`config.mk`:
```
export PLATFORM = asap7
export DESIGN_NAME = lcd_string_writer
export DESIGN_NICKNAME = d
export VERILOG_FILES = /design/src/rtl/lcd_pkg.sv /design/src/rtl/lcd_byte_tx.sv /design/src/rtl/lcd_string_writer.sv
export SDC_FILE = /design/constraint.sdc
export NUM_CORES = 1
export LEC_CHECK = 0
export BUFFER_PORTS_ARGS = -buffer_cell BUFx4_ASAP7_75t_R
export CELL_PAD_IN_SITES_DETAIL_PLACEMENT = 0
export CELL_PAD_IN_SITES_GLOBAL_PLACEMENT = 2
export CORE_ASPECT_RATIO = 0.5
export CORE_MARGIN = 1.2
export CORE_UTILIZATION = 40
export CORNER = WC
export CTS_CLUSTER_DIAMETER = 15
export DETAILED_ROUTE_END_ITERATION = 16
export PLACE_DENSITY = 0.92
export SLEW_MARGIN = 25
export SYNTH_ARGS = -nofsm -noshare
export SYNTH_HDL_FRONTEND = slang
export SYNTH_SLANG_ARGS = --single-unit
```
`constraint.sdc`:
```
# times in ps, capacitances in fF
create_clock -name clk -period 682 [get_ports clk]
set_clock_uncertainty 15 [all_clocks]
set_input_delay 68.2 -clock clk [delete_from_list [all_inputs] [get_ports clk]]
set_output_delay 68.2 -clock clk [all_outputs]
set_load 5 [all_outputs]
```
`src/rtl/lcd_pkg.sv`:
```
// lcd_pkg: HD44780 command codes, writer/transmitter state types and init ROM
package lcd_pkg;
    localparam logic [7:0] LCD_FUNC_SET = 8'h38;
    localparam logic [7:0] LCD_DISP_ON  = 8'h0C;
    localparam logic [7:0] LCD_CLEAR    = 8'h01;
    localparam logic [7:0] LCD_ENTRY    = 8'h06;
    localparam logic [7:0] LCD_LINE1    = 8'h80;
    localparam logic [7:0] LCD_LINE2    = 8'hC0;
    localparam logic [7:0] LCD_BLANK    = 8'h20;

    typedef enum logic [2:0] {PWR_WAIT, INIT, IDLE, ADDR, CHARS} lcd_state_t;
    typedef enum logic [1:0] {TX_IDLE, TX_SETUP, TX_PULSE, TX_WAIT} tx_phase_t;

    function automatic logic [7:0] init_byte(input logic [2:0] step);
        return step <= 3'd1 ? LCD_FUNC_SET :
               step == 3'd2 ? LCD_DISP_ON  :
               step == 3'd3 ? LCD_CLEAR    : LCD_ENTRY;
    endfunction
endpackage

```
`src/rtl/lcd_byte_tx.sv`:
```
// lcd_byte_tx: one LCD bus write (setup cycle, E pulse, post-byte wait)
module lcd_byte_tx
    import lcd_pkg::*;
#(
    parameter int E_PULSE_CYC    = 12,
    parameter int CMD_WAIT_CYC   = 2500,
    parameter int CLEAR_WAIT_CYC = 82000,
    parameter int CW             = 20
) (
    input  logic       clk,
    input  logic       rst_n,
    input  logic       start,
    input  logic [7:0] byte_val,
    input  logic       rs,
    input  logic       is_clear,
    output logic       busy,
    output logic       done,
    output logic [7:0] lcd_data,
    output logic       lcd_rs,
    output logic       lcd_e
);
    localparam logic [CW-1:0] E_LAST     = CW'(E_PULSE_CYC - 1);
    localparam logic [CW-1:0] CMD_LAST   = CW'(CMD_WAIT_CYC - 1);
    localparam logic [CW-1:0] CLEAR_LAST = CW'(CLEAR_WAIT_CYC - 1);

    tx_phase_t     phase;
    logic [CW-1:0] cnt;
    logic          clr;

    assign busy = phase != TX_IDLE;
    // done marks the last wait cycle so the next byte's setup follows with no gap
    assign done = phase == TX_WAIT && cnt == (clr ? CLEAR_LAST : CMD_LAST);

    // byte sequencer: accept, setup, E high, then hold bus through the wait
    always_ff @(posedge clk) begin
        if (!rst_n) begin
            phase    <= TX_IDLE;
            cnt      <= '0;
            clr      <= 1'b0;
            lcd_data <= 8'h00;
            lcd_rs   <= 1'b0;
            lcd_e    <= 1'b0;
        end else if (start && (!busy || done)) begin
            phase    <= TX_SETUP;
            cnt      <= '0;
            clr      <= is_clear;
            lcd_data <= byte_val;
            lcd_rs   <= rs;
            lcd_e    <= 1'b0;
        end else begin
            case (phase)
                TX_SETUP: begin
                    phase <= TX_PULSE;
                    lcd_e <= 1'b1;
                end
                TX_PULSE: begin
                    cnt   <= cnt == E_LAST ? '0 : cnt + 1'b1;
                    phase <= cnt == E_LAST ? TX_WAIT : TX_PULSE;
                    lcd_e <= cnt != E_LAST;
                end
                TX_WAIT: begin
                    cnt   <= cnt + 1'b1;
                    phase <= done ? TX_IDLE : TX_WAIT;
                end
                default: phase <= TX_IDLE;
            endcase
        end
    end
endmodule

```
`src/rtl/lcd_string_writer.sv`:
```
// lcd_string_writer: HD44780 init, then rewrites line 1 whenever the input string changes
module lcd_string_writer
    import lcd_pkg::*;
#(
    parameter int INIT_WAIT_CYC  = 750000,
    parameter int E_PULSE_CYC    = 12,
    parameter int CMD_WAIT_CYC   = 2500,
    parameter int CLEAR_WAIT_CYC = 82000
) (
    input  logic         clk,
    input  logic         rst_n,
    input  logic [127:0] str,
    output logic [7:0]   lcd_data,
    output logic         lcd_rs,
    output logic         lcd_rw,
    output logic         lcd_e,
    output logic         ready,
    output logic         frame_done
);
    localparam int CW = $clog2((INIT_WAIT_CYC > CLEAR_WAIT_CYC ? INIT_WAIT_CYC : CLEAR_WAIT_CYC) + 1);
    localparam logic [CW-1:0] P_LAST = CW'(INIT_WAIT_CYC - 1);

    lcd_state_t    state;
    logic [CW-1:0] pcnt;
    logic [2:0]    step;
    logic [3:0]    col;
    logic          last;
    logic          dirty;
    logic [127:0]  snapshot;
    logic          busy;
    logic          done;
    logic          start;
    logic [7:0]    tx_byte;
    logic          tx_rs;

    assign lcd_rw = 1'b0;

    // next byte to send; last holds off issuing while the final byte of a sequence drains
    always_comb begin
        tx_byte = state == INIT ? init_byte(step) : state == ADDR ? LCD_LINE1 : snapshot[{~col, 3'b000} +: 8];
        tx_rs   = state == CHARS;
        start   = (state == INIT || state == ADDR || state == CHARS) && !last && (!busy || done);
    end

    lcd_byte_tx #(
        .E_PULSE_CYC   (E_PULSE_CYC),
        .CMD_WAIT_CYC  (CMD_WAIT_CYC),
        .CLEAR_WAIT_CYC(CLEAR_WAIT_CYC),
        .CW            (CW)
    ) u_tx (
        .clk     (clk),
        .rst_n   (rst_n),
        .start   (start),
        .byte_val(tx_byte),
        .rs      (tx_rs),
        .is_clear(!tx_rs && tx_byte == LCD_CLEAR),
        .busy    (busy),
        .done    (done),
        .lcd_data(lcd_data),
        .lcd_rs  (lcd_rs),
        .lcd_e   (lcd_e)
    );

    // top-level sequencing: power wait, init bytes, then one frame per string change
    always_ff @(posedge clk) begin
        if (!rst_n) begin
            state      <= PWR_WAIT;
            pcnt       <= '0;
            step       <= '0;
            col        <= '0;
            last       <= 1'b0;
            dirty      <= 1'b1;
            snapshot   <= {16{LCD_BLANK}};
            ready      <= 1'b0;
            frame_done <= 1'b0;
        end else begin
            frame_done <= 1'b0;
            case (state)
                PWR_WAIT: begin
                    pcnt  <= pcnt + 1'b1;
                    state <= pcnt == P_LAST ? INIT : PWR_WAIT;
                end
                INIT: begin
                    if (start) begin
                        step <= step + 3'd1;
                        last <= step == 3'd4;
                    end else if (last && done) begin
                        last  <= 1'b0;
                        ready <= 1'b1;
                        state <= IDLE;
                    end
                end
                IDLE: begin
                    if (dirty || str != snapshot) begin
                        snapshot <= str;
                        dirty    <= 1'b0;
                        ready    <= 1'b0;
                        state    <= ADDR;
                    end
                end
                ADDR: begin
                    if (start) begin
                        col   <= '0;
                        state <= CHARS;
                    end
                end
                CHARS: begin
                    if (start) begin
                        col  <= col + 4'd1;
                        last <= col == 4'd15;
                    end else if (last && done) begin
                        last       <= 1'b0;
                        ready      <= 1'b1;
                        frame_done <= 1'b1;
                        state      <= IDLE;
                    end
                end
                default: state <= PWR_WAIT;
            endcase
        end
    end
endmodule

```
# Word-level counts from Yosys, hierarchy flattened
# Cells that the tools add are included.
# totals
out_inout_bits,13
in_bits,130
regBits,195
# classes
n_mux,31
magnitude_cmp,1
n_eq_ne,22
n_shift,1
bitwise_logic,3
reduce_logical,28
addsub,4
# op_table
operator,count
$ne 128x128->1,1
$shiftx 128x8->8,1
$add 20x1->20 const B,2
$pmux 20 s2,1
$eq 20x20->1,1
$eq 20x20->1 const B,1
$eq 20x4->1 const B,1
$mux 20,1
$ne 20x4->1 const B,1
$mux 17,1
$mux 8,2
$mux 3,5
$eq 3x2->1 const B,4
$mux 4,3
$pmux 3 s4,1
$reduce_bool 2->1,6
$mux 1,10
$eq 8x1->1 const B,1
$pmux 4 s2,1
$reduce_and 4->1,2
$eq 3x3->1 const B,2
$logic_and 1x1->1,6
$mux 6,1
$ne 2x1->1 const B,3
other kinds (20),32

# Depth between registers and ports, before layout
# Gate-level depths: netlist of run 1.
# logic_depth
word_depth,7
depth_mapped,11
mapped_depth_nobuf,7

# By module
# A second synthesis of run 1 with hierarchy kept.
# hier_totals
hier_cells,1471
area_unflattened_um2,181.696
# by_module_without_submodules
module,area_per_inst_um2,cells_per_inst,instances
lcd_string_writer,157.756,1291,1
lcd_byte_tx,23.940,180,1

# Worst setup path before layout of run 1
# OpenSTA, ideal clock, no wires.
# synth_timing
path_type,register to register
start,register snapshot[9]
end,register snapshot[78]
path_stages_with_launch,12
t_required_ps,639.4
arrival_time_ps,590.5
slack_ps,48.9
synth_period_minus_slack_ps,633.1
path_cell_list,DFFHQNx1 XOR2x2 AND4x1 AND5x1 AND4x1 AND4x1 BUFx3 BUFx3 BUFx2 AO211x2 OA211x2 BUFx2
# synth_via
elab_chain_len,3
# synth_rtl
element,line_no,rtl
start: declaration,lcd_string_writer.sv:29,logic [127:0] snapshot;
start signal: assignment,lcd_string_writer.sv:73,snapshot <= {16{LCD_BLANK}};
start signal: assignment,lcd_string_writer.sv:95,snapshot <= str;
$ne 128x128->1,lcd_string_writer.sv:94,if (dirty || str != snapshot) begin
$logic_or 1x1->1,lcd_string_writer.sv:94,
$reduce_and 2->1 (no source line),n/a,
# No other way between the ends.
# A chain may end at the register's enable or synchronous reset.

# Worst setup path after layout of run 1
# layout_timing
start,register snapshot[54]
end,register snapshot[0]
# The elaborated chain is that of the path after synthesis.

==> impl.org, run 1 <==
** Global routing
- In the global route stage, overall resource usage came out at 0.105.
- For this run, global-route usage on M2 was measured as 0.242.
- Entering global routing, the biggest net connects 105 pins.
- For this run the aggregate overflow at the end of global routing stands at 0.
- The first global-routing pass estimated 8320 µm of wire.
- Via count of the first global-routing pass :: 13600
- Gr busiest metal :: M2
- GR Layer Usage M4 :: 0.0419
- M3 capacity usage during global routing :: 0.204

** Hold path
- Hold path depth :: 2
- The tightest min-delay check is of the in2reg type.
- For hold timing, the worst endpoint is dirty.
- Startpoint of the worst hold path :: rst_n

** Clocking
- In this run, post-CTS repair resized a total of 0 instances.
- Hold-fix buffers at CTS :: 0
- The clock passes through at most 2 buffers.
- Number of buffers created by CTS :: 17
- H-tree level count :: 4
- In this run the post-CTS setup repair buffer count came out at 0.
- The tree built by TritonCTS fans out to 195 sinks.
- Root Driver :: BUFx8_ASAP7_75t_R
- Clock latency on the worst-skew pair :: 121 ps
- TritonCTS clock tree :: done
- Clock-pin slew was measured on the worst setup and hold paths at 25 ps.

** Placement
- Summing all placed instances gives a cell area of 217 µm².
- Half-perimeter wire length after detailed placement :: 4400 µm
- Count of port buffers added during placement :: 141
- Final weighted congestion of routability-driven global placement :: 0.634
- Setup Slack @ Placement :: 48.0 ps

** STA
- Final period demand of the worst path :: 669 ps
- Setup violations remaining at the end of the flow were counted as 0.
- Final Cycle Share :: 0.982
- Worst-margin pin slew :: 239 ps
- Setup repair after global routing left no endpoint under its margin.
- For this run, the top clock speed supported by timing is 1490 MHz.
- In this run the tightest slew margin relative to its limit is 0.253.
- Summed over all failing endpoints, the final setup total negative slack is 0 ps.
- Total count of hold-check failures in the final report :: 0
- Setup slack on the critical path of the routed design comes to 12.6 ps.
- Max Transition Viols Final :: 0
- Post-Route Hold Slack :: 18.2 ps

** Critical path
- On the worst path, the slowest cell contributes a delay of 120 ps.
- Reg-to-reg critical path startpoint :: snapshot[54]
- For the worst setup path, the data required time is 773 ps.
- In this run the register-to-register setup slack is 13 ps.
- The critical path is of the reg2reg type.
- The worst setup path is launched from a flip-flop.
- Worst-path fanout max :: 48
- The critical path goes through AO22x1 -> AOI221x1 -> AND4x1 -> AND5x1 -> AND4x1 -> BUFx6f -> AOI21x1 -> BUFx6f -> OA211x2.
- The number of cells on the worst reg-to-reg path is 9.
- Kind of cell adding the most delay to the critical path :: compound AO/OA/AOI/OAI gates
- The worst setup path is captured at a flip-flop.
- At the worst endpoint, the arrival time is 760 ps.
- Slowest stage cell on the critical path :: DFFHQNx1_ASAP7_75t_R
- The number of buffers and inverters on the critical path is 2.
- Worst r2r dst :: snapshot[0]

** Detailed routing
- For this block, the initial DRC count from the detailed router was 472.
- Using the TritonRoute via totals, the vias-per-cell ratio works out to 8.97.
- Final routed wire length divided by cell count :: 3.30 µm
- Drt pass-1 iters :: 4
- Number of vias in the routed layout :: 15900
- After detailed routing, the number of remaining DRC violations is 0.
- Number of nets still failing antenna checks after routing :: 0
- The routed design has 5840 µm of wire.

** Synthesis
- Async set or reset register ratio after synthesis :: 0
- BUFx2_ASAP7_75t_R is the most common cell in the netlist.
- The netlist uses 36 different library cells.
- After synthesis, the most frequently instantiated cells are 230 x BUFx2_ASAP7_75t_R, 195 x DFFHQNx1_ASAP7_75t_R, 189 x OA211x2_ASAP7_75t_R.
- In the post-synthesis netlist, the biggest area contributors are DFFHQNx1_ASAP7_75t_R 27%, AO211x2_ASAP7_75t_R 13%, OA211x2_ASAP7_75t_R 10%, BUFx2_ASAP7_75t_R 8.0%, XOR2x2_ASAP7_75t_R 5.4%.
- Of the post-synthesis cell area, the dominant cell type holds 0.270.
- Of the synthesized area, sequential elements account for 0.270.
- Synthesized area :: 211 µm²
- Flip-flop and latch count after synthesis :: 195
- Synth Net Count :: 1766
- Cell accounting for the most synthesized area :: DFFHQNx1_ASAP7_75t_R
- Synth Area per Inst :: 0.129 µm²
- Among all flip-flop cells after synthesis, the most frequent one is DFFHQNx1_ASAP7_75t_R.
- For this run, the number of Yosys warnings is 1.
- Counting every instance in the synthesized netlist gives 1636.

** Floorplan
- Horizontal die dimension :: 34.9 µm
- The initial utilization of the core area, before any placement, comes to 0.408.
- After floorplanning, the core was sized to cover 516 µm².
- For this design the top-level I/O count stands at 143.
- Std-Cell Rows :: 59
- Measured along the y axis, the die boundary spans 18.6 µm.
- The floorplan step defined a die boundary enclosing 649 µm².

** Pwr
- The analysis attributes to cell leakage a power of 3.03 µW.
- Worst IR Drop VDD :: 1.56 mV
- For this design the ratio of total power to cell area is 2710 nW/µm².

** Final layout
- The finished cells cover 227 µm².
- The filler cells instantiated in the layout total 2479.
- Multi-input combinational cell area :: 128 µm²
- Summing all flip-flop and latch instances after layout gives 56.9 µm².
- Proportion of layout cells with a drive suffix above 1 :: 0.443
- Synth-to-layout area growth :: 7.76%
- The number of antenna diodes in the final layout is 0.
- The net count of the finished layout is 1740.

** Run
- Max_cap viols :: 0

** Outcome
- The flow ran to the end, and the final reports show no timing, DRC or antenna violations.
## routing by layer
| metal | share of wire | vias up | wire length, µm |
|---|---|---|---|
| M7 | 0 | - | 0 |
| M6 | 0 | 0 | 0 |
| M5 | 0.030 | 2 | 176 |
| M4 | 0.13 | 195 | 746 |
| M3 | 0.47 | 1219 | 2730 |
| M2 | 0.37 | 8753 | 2180 |
| M1 | - | 5714 | - |
## worst reg2reg max path: stages (launching register included)
cell and delay, ps:
DFFHQNx1_ASAP7_75t_R 120, AO22x1_ASAP7_75t_R 63, AOI221x1_ASAP7_75t_R 34, AND4x1_ASAP7_75t_R 53
AND5x1_ASAP7_75t_R 55, AND4x1_ASAP7_75t_R 69, BUFx6f_ASAP7_75t_R 43, AOI21x1_ASAP7_75t_R 33
BUFx6f_ASAP7_75t_R 58, OA211x2_ASAP7_75t_R 111
## logic make-up (layout without fill, tap and decap cells)
group / count (synthesis) / in the layout / synth area share
flops: 195 / 195 / 0.270
other cells: 1 / 1 / 0.000208
buf+inv: 417 / 404 / 0.121
compound gates: 439 / 439 / 0.313
xor+xnor: 102 / 102 / 0.0776
simple gates: 482 / 482 / 0.218
## how the worst max path moves through the flow
stage                     slack (ps)            end    startpoint  depth (start not counted)
after floorplan                   49   snapshot[78]   snapshot[9]                         11
after global placement            49  snapshot[127]       str[13]                         10
after detailed placement          48          ready      str[127]                         10
after CTS                         44  snapshot[100]  snapshot[57]                          9
after global routing              16   snapshot[98]  snapshot[57]                          9
final                             13    snapshot[0]  snapshot[54]                          9
## report_power, final
part	leakage, µW	internal, µW	switching [µW]
clock network	0.160	158	132
logic	2.37	27.0	26.1
registers	0.504	267	0.338
total	3.03	453	159
## cell usage in the layout, fill, tap and decap left out, types with 4 or more instances in the layout
cell	Yosys	layout
AOI21x1_ASAP7_75t_R	9	9
AO32x1_ASAP7_75t_R	17	17
AO211x2_ASAP7_75t_R	113	113
AND4x1_ASAP7_75t_R	45	45
OR4x1_ASAP7_75t_R	26	26
CKINVDCx5p33_ASAP7_75t_R	0	4
NOR2x1_ASAP7_75t_R	30	30
OR5x1_ASAP7_75t_R	17	17
OR2x2_ASAP7_75t_R	21	21
BUFx2_ASAP7_75t_R	230	24
BUFx4_ASAP7_75t_R	1	140
OAI21x1_ASAP7_75t_R	17	17
AO22x1_ASAP7_75t_R	15	15
AOI22x1_ASAP7_75t_R	4	4
AND5x1_ASAP7_75t_R	20	20
OA21x2_ASAP7_75t_R	20	20
CKINVDCx8_ASAP7_75t_R	0	4
BUFx3_ASAP7_75t_R	10	11
OAI22x1_ASAP7_75t_R	10	10
BUFx6f_ASAP7_75t_R	0	19
NOR3x1_ASAP7_75t_R	19	19
XOR2x2_ASAP7_75t_R	71	71
AND2x2_ASAP7_75t_R	33	33
OA22x2_ASAP7_75t_R	9	9
DFFHQNx1_ASAP7_75t_R	195	193
AO21x1_ASAP7_75t_R	11	11
OA211x2_ASAP7_75t_R	189	189
XNOR2x2_ASAP7_75t_R	31	31
NAND3x1_ASAP7_75t_R	4	4
NAND2x1_ASAP7_75t_R	122	122
INVx1_ASAP7_75t_R	176	176
AOI211x1_ASAP7_75t_R	17	17
BUFx16f_ASAP7_75t_R	0	16
AND3x1_ASAP7_75t_R	74	74
AO221x1_ASAP7_75t_R	6	6
OR3x1_ASAP7_75t_R	70	70
## cell type report
cell class              count  share of cell area
clock inverters            13              0.0170
well taps                 148              0.0190
repair buffers            196              0.0881
inverters                 176              0.0339
clock buffers              19              0.0258
tie cells                   1            0.000193
multi-input cells        1023               0.565
flip-flops and latches    195               0.251
## per-stage QoR
stage	utilization	instances	total power, µW
2_1_floorplan	-	1636	303
3_3_place_gp	0.420	1737	332
3_5_place_dp	0.421	1739	332
4_1_cts	0.440	1771	614
5_1_grt	0.440	1771	624
6_report	0.440	1771	614
## flip-flops by register name, summed over array words and instances (netlist names), 2 cells and up
register and count:
state 3, step 3, u_tx.phase 2, col 4, pcnt 20, u_tx.cnt 20, snapshot 128, u_tx.lcd_data 8
Power figures use the tool's default switching activity.
==> run 2: changes to the inputs <==
CORE_UTILIZATION = 39   (was 40)
SYNTH_HIERARCHICAL = 1   (was unset)
SYNTH_MINIMUM_KEEP_SIZE = 0   (was unset)
==> impl.org, run 2 <==
** Final layout
- The final instance area was 211 µm² (-6.9%).
- Synth-to-layout area growth :: 16.3%
- Leaving out fill and tap cells, the most frequent cell in the layout is NAND2x1_ASAP7_75t_R.
- Number of fill cells in the layout :: 2134 (-14%)
- Counting flops per register, the top entry is snapshot.
- The final design utilization is 0.467 (+0.0275).
- The number of flip-flops under the largest register name came to 128 (unchanged).
- Number of standard cells in the layout, taps in and fillers out :: 1763 (-0.45%)
- Multi-input combinational cell area :: 104 µm² (-19%)
- Antenna diode count :: 0 (unchanged)
- The library cells used most frequently in the layout, excluding fill and tap cells, are 219 x NAND2x1_ASAP7_75t_R, 193 x DFFHQNx1_ASAP7_75t_R, 181 x OA211x2_ASAP7_75t_R, 149 x BUFx2_ASAP7_75t_R, 143 x BUFx4_ASAP7_75t_R.
- Area of all sequential standard cells :: 56.9 µm² (unchanged)
- Final #Nets :: 1742 (+0.11%)
- Proportion of layout cells with a drive suffix above 1 :: 0.471 (+0.0284)
- The largest registers in the layout are snapshot: 128 flops, pcnt: 20 flops, u_tx/cnt: 20 flops.

** Clocking
- TritonCTS clock tree :: done
- Clock slew seen by the registers of the worst setup and hold paths :: 23 ps (-2 ps)
- CTS placed an instance of BUFx8_ASAP7_75t_R at the clock tree root.
- The maximum buffer depth of the clock tree is 2 (unchanged).
- The later-pin clock latency in the skew report was 120 ps (about the same).
- The count of H-tree levels built during CTS came to 4 (unchanged).
- The number of buffers inserted during clock tree synthesis was 17 (unchanged).
- CTS sink cnt :: 195 (unchanged)

** Floorplan
- Io pins :: 143 (unchanged)
- Die H :: 17.7 µm (-5.2%)
- Horizontal die dimension :: 32.9 µm (-5.5%)
- The placeable core area was 452 µm² (-12%).
- Initial core utilization :: 0.402 (-0.00648)
- The full die area is 582 µm² (-10%).
- The number of placement rows was 55 (-6.8%).

** Critical path
- The worst setup path is launched from a flip-flop.
- Following the worst setup path forward leads to its endpoint at snapshot[90].
- The most critical setup path has its startpoint at snapshot[67].
- The worst-case reg-to-reg path depth came to 11 (+2).
- The maximum net fanout on the critical path was 9 (-81%).
- Worst Setup End Kind :: flip-flop
- The critical path in this run is classified as reg2reg.
- The worst path arrival time is 764 ps (+3 ps).
- The worst register-to-register path ends at snapshot[90].
- Minimum setup slack among reg-to-reg paths :: 7 ps (-5 ps)
- Worst endpoint required time :: 771 ps (-2 ps)
- The startpoint identified for the worst register-to-register timing path is snapshot[67].

** Synthesis
- The post-synthesis cell area was 182 µm² (-14%).
- Leading cell type by number of instances after synthesis :: NAND2x1_ASAP7_75t_R
- Synth Net Count :: 1601 (-9.3%)
- The fraction of post-synthesis cell area in the top cell type by area was 0.313 (+0.0431).
- Netlist cell types :: 37 (+2.8%)
- The flop and latch count out of synthesis is 195 (unchanged).
- Cell count after synthesis :: 1471 (-10%)
- The fraction of registers with async set or reset after synthesis was 0 (unchanged).
- Yosys attributes the largest share of cell area to DFFHQNx1_ASAP7_75t_R 31%, OA211x2_ASAP7_75t_R 12%, NAND2x1_ASAP7_75t_R 11%, XNOR2x2_ASAP7_75t_R 10%, BUFx2_ASAP7_75t_R 7.8%.
- Warnings from Yosys :: 33 (+32)
- Synth cell count leaders :: 219 x NAND2x1_ASAP7_75t_R, 195 x BUFx2_ASAP7_75t_R, 195 x DFFHQNx1_ASAP7_75t_R
- Proportion of synthesized chip area in sequential cells :: 0.313 (+0.0431)
- Of all cell types, the one taking the most synthesized area is DFFHQNx1_ASAP7_75t_R.
- The mean instance size in the synthesized netlist is 0.124 µm² (-4.1%).
- The most used flip-flop cell after synthesis is DFFHQNx1_ASAP7_75t_R.

** Placement
- The number of placed instances, taps included came to 1620 (-6.8%).
- The post-detailed-placement cell area was 191 µm² (-12%).
- The pre-CTS setup slack is -20.8 ps (-68.7 ps).
- Half-perimeter wire length after detailed placement :: 3580 µm (-19%)
- Final weighted congestion of routability-driven global placement :: 0.599 (-5.6%)
- Count of port buffers added during placement :: 141 (unchanged)

** Pwr
- Lkg Pwr :: 3.11 µW (+2.6%)
- Ratio of total power to cell area :: 2870 nW/µm² (+6.0%)
- Worst IR Drop VDD :: 1.92 mV (+23%)

** STA
- The final-report setup violation count was 0 (unchanged).
- The minimum clock period after layout was 675 ps (+5.10 ps).
- The normalized max-slew margin was 0.392 (+0.139).
- The slew at the pin closest to its max-slew limit came to 195 ps (-44.5 ps).
- Total count of hold-check failures in the final report :: 0 (unchanged)
- The number of pins exceeding their max-slew limit in the final report is 0 (unchanged).
- The hold slack was 5.18 ps (-13.0 ps).
- Fmax :: 1480 MHz (-0.76%)
- Final Cycle Share :: 0.989 (+0.00747)
- The worst setup slack after layout came to 7.50 ps (-5.10 ps).

** Detailed routing
- Number of vias in the routed layout :: 14100 (-12%)
- Number of nets still failing antenna checks after routing :: 0 (unchanged)
- Initial DRC count :: 439 (-7.0%)
- Final routed wire length divided by cell count :: 2.74 µm (-17%)
- The detailed-route vias per instance was 7.97 (-11%).
- Drt pass-1 iters :: 4 (unchanged)
- # DRC :: 0 (unchanged)
- Final routed wirelength across all metal layers :: 4830 µm (-17%)

** Run
- The max-cap check violation count came to 0 (unchanged).

** Global routing
- Largest net degree at the start of global routing :: 123 (+17%)
- Via count of the first global-routing pass :: 12700 (-6.6%)
- First-pass GRT wire length :: 6940 µm (-17%)
- The total grt overflow is 0 (unchanged).
- Total routing usage reported by global routing :: 0.0957 (-0.00884)

** Hold path
- Hold Crit Class :: in2reg

** Outcome
- The flow ran to the end, and the final reports show no timing, DRC or antenna violations.
## run 2: cell types whose count changed after synthesis, moves of 32 or more
cell / delta
BUFx2_ASAP7_75t_R: -35
AO21x1_ASAP7_75t_R: +41
XNOR2x2_ASAP7_75t_R: +86
NAND2x1_ASAP7_75t_R: +97
XOR2x2_ASAP7_75t_R: -60
INVx1_ASAP7_75t_R: -72
AND3x1_ASAP7_75t_R: -32
AO211x2_ASAP7_75t_R: -113
## run 2: how the worst min path moves through the flow
stage,cells past startpoint,endpoint,slack [ps],start
2_1_floorplan,2,pcnt[3],78,pcnt[3]
3_3_place_gp,2,pcnt[3],81,pcnt[3]
3_5_place_dp,2,pcnt[18],86,pcnt[18]
4_1_cts,2,snapshot[94],0.06,str[94]
5_1_grt,2,snapshot[120],0.7,str[120]
6_report,2,snapshot[120],5,str[120]
## run 2: repair_timing
item,4_1_cts,5_1_grt
gates cloned,1,12
setup buffers,0,5
gates resized for setup,8,43
hold buffers,81,10
endpoints found under the hold margin,81,10
setup endpoints to repair,94,121
pin swaps,1,6
## run 2: through the flow
stage          power [µW]  setup TNS, ps
2_1_floorplan         300          -7.35
3_3_place_gp          325           -845
3_5_place_dp          326          -1290
4_1_cts               605          -10.9
5_1_grt               618          -68.3
6_report              606              0
## run 2: layout make-up
class / count / area share
timing repair buffer: 334 / 0.157
multi-input combinational: 959 / 0.493
sequential: 195 / 0.269
clock inverter: 12 / 0.0121
tap: 138 / 0.0190
tie: 1 / 0.000207
clock buffer: 20 / 0.0287
inverter: 104 / 0.0216
## run 2: worst max-delay path, stage by stage (launching register included)
cell,delay [ps]
DFFHQNx1_ASAP7_75t_R,85
XNOR2x2_ASAP7_75t_R,66
OR5x1_ASAP7_75t_R,71
OR4x1_ASAP7_75t_R,60
OR4x1_ASAP7_75t_R,65
OR5x1_ASAP7_75t_R,77
OAI21x1_ASAP7_75t_R,40
BUFx6f_ASAP7_75t_R,44
BUFx12f_ASAP7_75t_R,34
BUFx4f_ASAP7_75t_R,33
NAND2x1_ASAP7_75t_R,13
OA211x2_ASAP7_75t_R,55
## run 2: logic make-up (layout without fill, tap and decap cells)
group | after synthesis | count (layout) | synth area share
XOR/XNOR | 128 | 128 | 0.113
AO/OA/AOI/OAI | 308 | 308 | 0.193
AND/OR/NAND/NOR | 523 | 523 | 0.267
flip-flops | 195 | 195 | 0.313
other | 1 | 1 | 0.000241
buffers and inverters | 316 | 470 | 0.114
## run 2: power by group
part           switching [µW]  leakage, µW  internal (µW)
Combinational            21.5         2.46           33.3
Sequential              0.282        0.504            267
Clock                     121        0.154            159
## run 2: per-layer routing
metal,track usage,vias up,routed length [µm]
M7,0,-,0
M4,0.0272,175,465
M5,0.0239,2,191
M1,-,5279,-
M2,0.224,7652,1890
M6,0,0,4
M3,0.190,944,2280
==> run 3: changes to the inputs <==
GPL_TIMING_DRIVEN = 1   (was unset)
MAX_ROUTING_LAYER = M5   (was unset)
==> impl.org, run 3 (synthesized netlist as in run 2, its figures left out) <==
** Clocking
- Clock slew seen by the registers of the worst setup and hold paths :: 23 ps (about the same)
- Number of buffers created by CTS :: 17 (unchanged)
- The clock net sink count was 195 (unchanged).
- The later-pin clock latency in the skew report came to 120 ps (about the same).
- TritonCTS clock tree :: done
- The count of H-tree levels built during CTS came to 4 (unchanged).
- The root buffer cell chosen for the clock tree is BUFx8_ASAP7_75t_R.
- Clock tree buffer depth :: 2 (unchanged)

** Global routing
- The total grt overflow was 0 (unchanged).
- The largest net degree at the start of global routing is 123 (unchanged).
- The combined global-route utilization of all metal layers came to 0.125 (+0.0292).
- First-pass GRT wire length :: 6950 µm (+0.22%)
- The via count of the first global-routing pass was 12700 (-0.61%).

** Critical path
- By startpoint and endpoint, the worst setup path is classified as reg2reg.
- The worst-case reg-to-reg path depth came to 10 (-1).
- The maximum net fanout on the critical path is 8 (-1).
- The worst setup path is launched from a flip-flop.
- Minimum setup slack among reg-to-reg paths :: 5 ps (-2 ps)
- Reg-to-reg critical path startpoint :: snapshot[111]
- Arrival time at the worst endpoint :: 754 ps (-9 ps)
- Worst r2r dst :: snapshot[0]
- STA classifies the critical path endpoint as a flip-flop.
- The data required time of the worst path is 760 ps (-11 ps).

** Run
- Max_cap viols :: 0 (unchanged)

** Hold path
- The instance count along the most critical hold path came to 2 (unchanged).
- Hold EP :: snapshot[38]
- The worst hold path begins at str[38].
- Hold Crit Class :: in2reg

** Floorplan
- The number of placement rows is 55 (unchanged).
- The full die area came to 582 µm² (unchanged).
- Io pins :: 143 (unchanged)
- The placeable core area was 452 µm² (unchanged).
- The effective utilization at floorplan is 0.402 (unchanged).
- The die height was 17.7 µm (unchanged).
- The horizontal extent of the die was 32.9 µm (unchanged).

** STA
- RSZ-0062 raised after global routing :: yes
- Fmax :: 1480 MHz (-0.34%)
- Final period demand of the worst path :: 677 ps (+2.28 ps)
- The final-report setup violation count was 0 (unchanged).
- Worst-margin pin slew :: 205 ps (+10.4 ps)
- Total count of hold-check failures in the final report :: 0 (unchanged)
- The share of the clock period used by the worst path after layout came to 0.992 (+0.00334).
- Relative slew slack :: 0.360 (-0.0324)
- The number of pins exceeding their max-slew limit in the final report is 0 (unchanged).

** Detailed routing
- Final routed wirelength across all metal layers :: 4810 µm (-0.56%)
- Routed length on M2 :: 1870 µm (-1.1%)
- The M3 wirelength from detailed routing is 2230 µm (-2.1%).
- Number of nets still failing antenna checks after routing :: 0 (unchanged)
- The detailed-route vias per instance is 8.02 (+0.60%).
- The routed length per placed instance came to 2.74 µm (about the same).
- The total via count in the routed design was 14100 (+0.028%).
- The first-iteration detailed-routing DRC count is 375 (-15%).
- The highest layer touched by signal routing is M5.
- # DRC :: 0 (unchanged)
- Detail Route M4 WL :: 474 µm (+1.9%)
- Drt pass-1 iters :: 5 (+1)

** Placement
- The global placement routability congestion is 0.678 (+13%).
- The number of placed instances, taps included came to 1620 (unchanged).
- The total of buffers placed on input and output ports came to 141 (unchanged).
- Instance area after placement :: 191 µm² (unchanged)
- Half-perimeter wire length after detailed placement :: 3570 µm (-0.23%)

** Final layout
- Number of fill cells in the layout :: 2157 (+1.1%)
- Max FFs per register :: 128 (unchanged)
- Compared with the post-synthesis result, the final layout area differs by 15.5%.
- Number of standard cells in the layout, taps in and fillers out :: 1753 (-0.57%)
- The fraction of final layout cells sized beyond drive strength 1 is 0.468 (-0.00327).
- Most common cell after layout, fill and taps aside :: NAND2x1_ASAP7_75t_R
- The register with the most flip-flops in the final layout is snapshot.
- Largest registers :: snapshot: 128 flops, pcnt: 20 flops, u_tx/cnt: 20 flops
- The net count reported at finish came to 1732 (-0.57%).
- Final design instance area without fill :: 210 µm² (-0.72%)
- The library cells used most frequently in the layout, excluding fill and tap cells, are 219 x NAND2x1_ASAP7_75t_R, 193 x DFFHQNx1_ASAP7_75t_R, 181 x OA211x2_ASAP7_75t_R, 144 x BUFx4_ASAP7_75t_R, 143 x BUFx2_ASAP7_75t_R.
- Antenna diode count :: 0 (unchanged)

** Pwr
- The power density over the cells is 2840 nW/µm² (-0.84%).
- The maximum resistive drop on vdd was 1.66 mV (-14%).
- Lkg Pwr :: 3.07 µW (-1.4%)

** Outcome
- Run status :: finished, final reports clean
[run 3: critical path, cell delays in order, from the launching register on]
cell and delay, ps:
DFFHQNx1_ASAP7_75t_R 85, XNOR2x2_ASAP7_75t_R 65, OR4x1_ASAP7_75t_R 68, OR5x1_ASAP7_75t_R 67, OR5x1_ASAP7_75t_R 67, OR5x1_ASAP7_75t_R 79
OAI21x1_ASAP7_75t_R 36, BUFx6f_ASAP7_75t_R 40, BUFx10_ASAP7_75t_R 38, BUFx4_ASAP7_75t_R 48, OA211x2_ASAP7_75t_R 42
[run 3: how the worst max path moves through the flow]
stage,from,to
after floorplan,state[0],pcnt[19]
after global placement,str[89],snapshot[13]
after detailed placement,str[89],snapshot[16]
after CTS,snapshot[73],snapshot[10]
after global routing,snapshot[73],snapshot[0]
final,snapshot[111],snapshot[0]
[run 3: power breakdown]
part / switching [µW] / total, µW / internal [µW]
logic: 21.3 / 56.7 / 33.0
registers: 0.291 / 268 / 267
clock network: 126 / 272 / 146
total: 148 / 597 / 446
[run 3: area by class of cell]
class,count,area [µm²],area share
clock inverters,14,3.02,0.0144
tie cells,1,0.0437,0.000208
well taps,138,4.02,0.0192
flip-flops and latches,195,56.9,0.271
multi-input cells,959,104,0.496
clock buffers,18,5.42,0.0258
inverters,104,4.56,0.0217
repair buffers,324,31.8,0.151
[run 3: what timing repair did]
item                                    CTS  global route
hold buffers                             77             9
endpoints found under the setup margin   94           126
setup buffers                             0             2
gates cloned                              0            11
resized for setup                        11            29
endpoints found under the hold margin    77             9
pin swaps                                 0             4
[run 3: metrics by stage]
| step | TNS, ps | setup slack, ps | hold WS (ps) | util | power (µW) |
|---|---|---|---|---|---|
| global route | -73.2 | -3.91 | 0.0483 | 0.464 | 608 |
| detailed placement | -1195 | -18.9 | 83.1 | 0.423 | 325 |
| global placement | -858 | -14.5 | 80.6 | 0.423 | 325 |
| floorplan | -7.35 | -7.35 | 78.4 | - | 300 |
| finish | 0 | 5.22 | 4.57 | 0.464 | 597 |
| CTS | -156 | -6.04 | 0.116 | 0.455 | 596 |
[run 3: routing by layer]
metal  GRT usage  vias to the layer above
M7             -                        -
M6             -                        0
M5        0.0295                        0
M4        0.0276                      197
M3         0.187                      942
M2         0.225                     7658
M1             -                     5259
